===== config.mk =====
export PLATFORM = asap7
export DESIGN_NAME = ps2_key_matrix
export DESIGN_NICKNAME = d
export VERILOG_FILES = /design/src/rtl/ps2_key_matrix.sv
export SDC_FILE = /design/constraint.sdc
export NUM_CORES = 2
export LEC_CHECK = 0
export BUFFER_PORTS_ARGS = -buffer_cell BUFx2_ASAP7_75t_R
export CORE_UTILIZATION = 40
export CORNER = TC
export DETAILED_ROUTE_END_ITERATION = 8
export PLACE_DENSITY_LB_ADDON = 0.12
export SLEW_MARGIN = 20
export SYNTH_ARGS = -nofsm -noshare
export SYNTH_HDL_FRONTEND = slang
export SYNTH_SLANG_ARGS = --single-unit

===== constraint.sdc =====
# times in ps, capacitances in fF
create_clock -name clk -period 380 [get_ports clk]
set_input_delay 57 -clock clk [delete_from_list [all_inputs] [get_ports clk]]
set_output_delay 57 -clock clk [all_outputs]
set_load 1 [all_outputs]

===== src/rtl/ps2_key_matrix.sv =====
// PS/2-to-matrix keypad emulator: decoded PS/2 bytes drive per-slot make/break bits
// through a run-time programmable keymap, presented as a scanned matrix plus switches.
//  state    | meaning
//  CLR      | walking the keymap, writing every entry invalid
//  IDLE     | waiting for a byte, no prefix pending
//  EXT      | E0 seen
//  REL      | F0 seen
//  EXT_REL  | E0 F0 seen
//  SKIP     | discarding the remainder of a pause sequence
//  LOOK     | keymap read in flight, apply make/break
module ps2_key_matrix #(
  parameter int NCOLS   = 5,
  parameter int NROWS   = 4,
  parameter int NSW     = 2,
  parameter int TIMEOUT = 0,
  parameter int NKEYS   = NCOLS * NROWS + NSW,
  parameter int KW      = $clog2(NKEYS)
) (
  input  logic             clk,
  input  logic             reset,
  input  logic [7:0]       kb_data,
  input  logic             kb_valid,
  input  logic             kb_error,
  input  logic             map_we,
  input  logic [8:0]       map_addr,
  input  logic [KW:0]      map_wdata,
  input  logic [NCOLS-1:0] col,
  output logic [NROWS-1:0] row,
  output logic [NSW-1:0]   sw,
  output logic             busy,
  output logic             overrun
);

  localparam logic [2:0] S_CLR     = 3'd0;
  localparam logic [2:0] S_IDLE    = 3'd1;
  localparam logic [2:0] S_EXT     = 3'd2;
  localparam logic [2:0] S_REL     = 3'd3;
  localparam logic [2:0] S_EXT_REL = 3'd4;
  localparam logic [2:0] S_SKIP    = 3'd5;
  localparam logic [2:0] S_LOOK    = 3'd6;

  localparam int NMAT = NCOLS * NROWS;
  localparam int WDW  = (TIMEOUT > 0) ? $clog2(TIMEOUT + 1) : 1;

  logic [2:0]       state;
  logic [8:0]       clr_addr;
  logic [2:0]       skip_cnt;
  logic             rel_q;
  logic [NKEYS-1:0] keys;
  logic             is_ext;
  logic             is_rel;
  logic             wd_fire;

  logic [KW:0]      mem [0:511];
  logic [KW:0]      rd_data;
  logic [8:0]       rd_addr;
  logic             mem_we;
  logic [8:0]       mem_waddr;
  logic [KW:0]      mem_wdata;
  logic             rd_ok;

  assign is_ext = (state == S_EXT) || (state == S_EXT_REL);
  assign is_rel = (state == S_REL) || (state == S_EXT_REL);

  // Host writes are locked out while the clear walk owns the write port.
  assign mem_we    = (state == S_CLR) || map_we;
  assign mem_waddr = (state == S_CLR) ? clr_addr : map_addr;
  assign mem_wdata = (state == S_CLR) ? '0 : map_wdata;
  assign rd_addr   = {is_ext, kb_data};

  // Read-first: a lookup issued alongside a write to the same entry sees the old value.
  always_ff @(posedge clk) begin
    if (mem_we) mem[mem_waddr] <= mem_wdata;
    rd_data <= mem[rd_addr];
  end

  assign rd_ok = rd_data[KW] && (32'(rd_data[KW-1:0]) < NKEYS);

  generate
    if (TIMEOUT > 0) begin : g_wd
      logic [WDW-1:0] wd_cnt;
      always_ff @(posedge clk) begin
        if (reset)                        wd_cnt <= '0;
        else if (kb_valid)                wd_cnt <= '0;
        else if (wd_cnt != WDW'(TIMEOUT)) wd_cnt <= wd_cnt + 1'b1;
      end
      // Fires on the edge the count lands on TIMEOUT, and keeps firing while saturated.
      assign wd_fire = !kb_valid && (wd_cnt >= WDW'(TIMEOUT - 1));
    end else begin : g_no_wd
      assign wd_fire = 1'b0;
    end
  endgenerate

  always_ff @(posedge clk) begin
    if (reset) begin
      state    <= S_CLR;
      clr_addr <= '0;
      skip_cnt <= '0;
      rel_q    <= 1'b0;
      keys     <= '0;
      overrun  <= 1'b0;
    end else begin
      overrun <= 1'b0;
      if (state == S_CLR) begin
        clr_addr <= clr_addr + 9'd1;
        if (clr_addr == 9'd511) state <= S_IDLE;
      end else if (kb_error) begin
        state    <= S_IDLE;
        skip_cnt <= '0;
      end else begin
        case (state)
          S_IDLE, S_EXT, S_REL, S_EXT_REL: begin
            if (kb_valid) begin
              if (kb_data == 8'hE0) begin
                state <= is_rel ? S_EXT_REL : S_EXT;
              end else if (kb_data == 8'hF0) begin
                state <= is_ext ? S_EXT_REL : S_REL;
              end else if (kb_data == 8'hE1 && state == S_IDLE) begin
                state    <= S_SKIP;
                skip_cnt <= 3'd7;
              end else begin
                rel_q <= is_rel;
                state <= S_LOOK;
              end
            end
          end
          S_SKIP: begin
            if (kb_valid) begin
              if (skip_cnt <= 3'd1) begin
                skip_cnt <= '0;
                state    <= S_IDLE;
              end else begin
                skip_cnt <= skip_cnt - 3'd1;
              end
            end
          end
          S_LOOK: begin
            overrun <= kb_valid;
            state   <= S_IDLE;
            for (int k = 0; k < NKEYS; k++) begin
              if (rd_ok && 32'(rd_data[KW-1:0]) == k) keys[k] <= ~rel_q;
            end
          end
          default: state <= S_IDLE;
        endcase
      end
      if (wd_fire) keys <= '0;
    end
  end

  assign busy = (state == S_CLR);
  assign sw   = keys[NMAT +: NSW];

  // Slot k sits at column NCOLS-1-k/NROWS, row k%NROWS.
  always_comb begin
    row = '0;
    for (int c = 0; c < NCOLS; c++) begin
      for (int r = 0; r < NROWS; r++) begin
        row[r] = row[r] | (col[c] & keys[(NCOLS - 1 - c) * NROWS + r]);
      end
    end
  end

endmodule

# Word-level counts from Yosys, hierarchy flattened
# Memories as Yosys holds them, arrays and structs flattened. A register that Yosys moved wholly into a read port is not among the register bits.
# Cells that the tools add are included.
[word_totals]
register_bits = 39
mem_bits_rw = 3072
in_bits = 33
out_inout_bits = 8
elab_cells = 196
memories = 1
[mem_list]
columns = ["memory", "words", "word_bits", "read_ports", "rd_ports_with_merged_regs", "wr", "line_no", "rtl"]
rows = [
  ["mem", 512, 6, 1, 1, 1, "54", "logic [KW:0] mem [0:511];"],
]
[classes]
add_sub_neg = 2
n_lt_le_gt_ge = 2
n_eq_ne = 40
muxes = 24
bitwise_logic = 43
reduce_logical = 57
[op_table]
columns = ["cell", "n"]
rows = [
  ["$reduce_and A4 Y1", 23],
  ["$mux W3", 17],
  ["$eq A5 B4 Y1 const B", 8],
  ["$eq A5 B5 Y1 const B", 6],
  ["$eq A8 B8 Y1 const B", 3],
  ["$logic_and A1 B1 Y1", 24],
  ["$and A1 B1 Y1", 20],
  ["$eq A5 B3 Y1 const B", 4],
  ["$or A1 B1 Y1", 16],
  ["$ne A3 B3 Y1 const B", 5],
  ["$reduce_and A7 Y1", 2],
  ["$ne A4 B4 Y1 const B", 3],
  ["$pmux W3 S2", 2],
  ["$eq A5 B2 Y1 const B", 2],
  ["$add A9 B1 Y9 const B", 1],
  ["$eq A3 B3 Y1 const B", 3],
  ["$eq A9 B9 Y1 const B", 1],
  ["$mux W9", 1],
  ["$reduce_or A4 Y1", 2],
  ["$not A1 Y1", 7],
  ["$eq A3 B2 Y1 const B", 2],
  ["$mux W6", 1],
  ["$eq A5 B1 Y1 const B", 1],
  ["$logic_not A5 Y1", 1],
  ["10 further kinds", 13],
]

# Longest topological paths before layout
[logic_depth]
word_depth = 9
depth_mapped = 13
depth_no_buf = 8

# Worst setup path before layout
# OpenSTA, ideal clock, no wires.
[synth_timing]
path_type = "flip-flop to flip-flop"
start = "register state[1]"
end = "memory mem[46][0] (netlist bit)"
setup_ps = 18.0
arrival_ps = 378.4
t_required_ps = 362.0
path_slack_ps = -16.4
stages_incl_launch_ff = 13
n_path_buf = 4
synth_period_minus_slack_ps = 396.4
cell_sequence = "DFFHQNx1 > NAND3x2 > BUFx6f > NOR2x2 > AO21x1 > NOR2x1 > AND2x2 > BUFx3 > BUFx3 > NAND2x1 > BUFx4f > NAND2x1 > OA21x2"
[synth_via]
elab_chain_cells = 4
word_cells_on_any_way = 6
cone_classes = "4 x mux; 2 x reduce/logical"
[synth_lines]
columns = ["element", "line_no", "rtl"]
rows = [
  ["from (decl)", "45", "logic [2:0] state;"],
  ["from (signal assigned)", "115", "state <= is_rel ? S_EXT_REL : S_EXT;"],
  ["from (signal assigned)", "117", "state <= is_ext ? S_EXT_REL : S_REL;"],
  ["$logic_not A3 Y1 (*)", "66, 67, 68", ""],
  ["$logic_or A1 B1 Y1", "66", "assign mem_we = (state == S_CLR) || map_we;"],
  ["$mux W1", "73", "if (mem_we) mem[mem_waddr] <= mem_wdata;"],
  ["$mux W1 (implied by the code)", "73", ""],
  ["to (decl)", "54", ""],
]
# Mark *: on every way between the ends. The rest lies on a longest branch, timed or not.

# Worst setup path after layout
[layout_timing]
start = "register state[1]"
end = "memory mem[373][1] (netlist bit)"
# The elaborated chain is that of the path after synthesis.

==> flow_summary.toml <==
[status]
outcome = "complete, but fails checks"
violations = "setup timing"

[setup_path]
worst_setup_path_end_kind = "flip-flop"
arrival_ps = 572
reg2reg_from = "state[1]"
critPathMaxFanout = 7
r2r_end = "mem[373][1]"
critPathRequiredTime_ps = 501
reg2reg_slack_ps = -70
rr_worst_depth = 14
path_class = "flip-flop to flip-flop"
start_kind = "flip-flop"

[routing]
vias = 152000
drt_wl_total_mm = 61.4
drcViolationCount = 0
via_per_inst = 8.41
wl_m3_mm = 29.0
antenna_left = 0
wl_m4_mm = 4.87
routedLengthm2_mm = 26.7
drtPass1Iterations = 4
post_drt_wl_per_cell_um = 3.39
drtIter0Drc = 3669

[cells_and_area]
multiInputGateArea_mm2 = 0.00108
nNetsFinal = 17200
design_area_mm2 = 0.00235
syn_to_final_growth_pct = 10.2
final_util = 0.442
antenna_cells = 0
mostFrequentLayoutCell = "AO21x1"
mostFrequentLayoutCells = "3117 x AO21x1, 3116 x DFFHQNx1, 2218 x NOR2x1, 1684 x NAND2x1, 1105 x OA21x2"
regArea_um2 = 909
fillers = 26600
drive_above_1_share = 0.296

[timing]
finClkSkew_ps = 16.8
max_freq_ghz = 2.22
hold_violations = 0
rsz0062_at_grt = "yes"
setup_ws_ps = -70.2
min_period_ps = 450
slew_violations = 0
finalCritPeriodShare = 1.18
tightest_slew_ps = 178
fin_tns_setup_ps = -123319
maxSlewHeadroom = 0.445
setup_viol = 3078

[clock_tree]
clock_latency_ps = 139
clkSlewWorstSetupHoldPaths_ps = 16
cts_made_buffers = 183
cts-root-buf = "BUFx16f"
cts_max_path_buffers = 4
cts_sinks = 3117
htree_levels = 4
cts_tree = "done"

[power]
total_power_mw = 31.7
p_leak_nw = 2470
power_density_mw_per_mm2 = 13500
vdd_drop_max_uv = 5320

[floorplanning]
core_area_mm2 = 0.00532
pin_count = 41
dieWidth_um = 75.1
die_area_mm2 = 0.00563
dieHeight_um = 75.1
rows = 270
start_util = 0.401

[synth]
synth-compound-area-share = 0.266
synth-simple-area-share = 0.230
synth_cell_types = 44
synth_top_area_frac = 0.426
yosysWarnings = 1
ys_async_sr_fraction = 0
ys_seq_elements = 3117
synth_top_area_cell = "DFFHQNx1"
syn_inst = 16900
synth_fa_ha_area_frac = 0
ys_seq_area_frac = 0.426
synth_comb_area_leader = "compound AO/OA/AOI/OAI gates"
synth_area_leaders = "DFFHQNx1 43%, AO21x1 13%, NOR2x1 9.3%, NAND2x1 7.1%, OA21x2 5.3%"
ys.flop_type = "DFFHQNx1"
avgSynthCellArea_um2 = 0.126
netlist_area_mm2 = 0.00214
synth_nets = 17000
synth_xor_area_frac = 0.000376

[job]
maxCapViolCount = 0

[worst_hold_path]
whs_path_depth = 7
min_path_type = "input pin to flip-flop"
min_to = "overrun"
holdCritStartpoint = "kb_valid"

[placed_design]
dp_hpwl_mm = 41.8
place_congestion = 0.601
dp_slack_ps = -125
io_buffers = 40
place_area_mm2 = 0.00220

[global_route]
overflow = 0
grt_pass1_wl_mm = 83.6
grt_pass1_vias = 125000
track_usage = 0.122
grt_start_max_net_pins = 79
[Yosys cell counts, drive strengths merged, types with 3 or more instances]
| master | count |
|---|---|
| INV | 1002 |
| AOI211 | 43 |
| BUF | 1574 |
| OR5 | 8 |
| OA211 | 901 |
| OA33 | 41 |
| AOI22 | 93 |
| NAND2 | 1740 |
| AND2 | 777 |
| AOI21 | 53 |
| OR3 | 295 |
| OR4 | 53 |
| OAI21 | 128 |
| OR2 | 106 |
| AO22 | 12 |
| OA21 | 1104 |
| AND4 | 9 |
| AO33 | 5 |
| AO222 | 61 |
| OA222 | 24 |
| AO21 | 3120 |
| OA221 | 5 |
| NOR2 | 2265 |
| AO221 | 45 |
| AND3 | 316 |
| DFFHQN | 3117 |
| AO32 | 36 |
| XNOR2 | 3 |
[report_power, final]
group | switching [mW] | internal [mW] | total, mW
registers | 1.18 | 12.8 | 13.9
clock network | 3.70 | 5.64 | 9.34
logic | 4.31 | 4.14 | 8.46
total | 9.20 | 22.5 | 31.7
[worst max path at each step]
stage | from | to | slack, ps
floorplan | state[1] | mem[409][4] | -7
global placement | kb_data[0] | rd_data[5] | -122
detailed placement | kb_data[1] | rd_data[4] | -125
CTS | state[2] | mem[25][3] | -48
global route | state[1] | mem[277][2] | -83
finish | state[1] | mem[373][1] | -70
[flip-flops by register name (all words and copies together) (netlist names)]
register	cells
mem	3072
keys	22
clr_addr	9
rd_data	6
skip_cnt	3
state	3
overrun	1
rel_q	1
[timing repair]
item                                   4_1_cts  5_1_grt
cloned                                      12       85
hold buffers                                29        0
setup buffers                                6      100
endpoints found under the hold margin      145        0
resized for setup                          174      361
setup endpoints to repair                 3079     3083
pin swaps                                   17       46
[metal layers]
layer,vias to the layer above,global-route usage,part of all wire
M1,56900,-,-
M3,7081,0.243,0.47
M6,0,0.00100,0.00085
M2,87900,0.315,0.44
M5,6,0.0115,0.012
M7,-,0,0
M4,475,0.0236,0.079
[through the flow]
| stage | instances | hold WS [ps] |
|---|---|---|
| final | 18100 | 31.8 |
| after global routing | 18100 | 20.7 |
| after CTS | 17900 | 2.76 |
| after detailed placement | 17600 | 53.0 |
| after global placement | 17600 | 52.5 |
| after floorplan | 16900 | 49.8 |
[critical path, cell delays in order (launching register included)]
cell and delay [ps]:
DFFHQNx2 67, NAND3x2 33, BUFx6f 30, INVx4 9
OR4x1 45, NAND2x2 26, BUFx3 27, AND3x4 31
BUFx12f 20, BUFx12f 26, BUFx6f 21, BUFx12f 17
NAND2x2 10, BUFx6f 19, OA21x2 23
[logic make-up (layout without fill, tap and decap cells)]
kind of cell	after synthesis	after routing
simple gates	5572	5631
compound gates	5672	5673
buf+inv	2576	2881
xor+xnor	5	5
flops	3117	3117
[final cells by class]
type / count / area share
multi-input cells: 11300 / 0.460
repair buffers: 1549 / 0.0814
flip-flops and latches: 3117 / 0.386
well taps: 812 / 0.0101
clock inverters: 30 / 0.00227
clock buffers: 300 / 0.0410
inverters: 1002 / 0.0188
No activity file was read; power rests on OpenSTA's default activity.
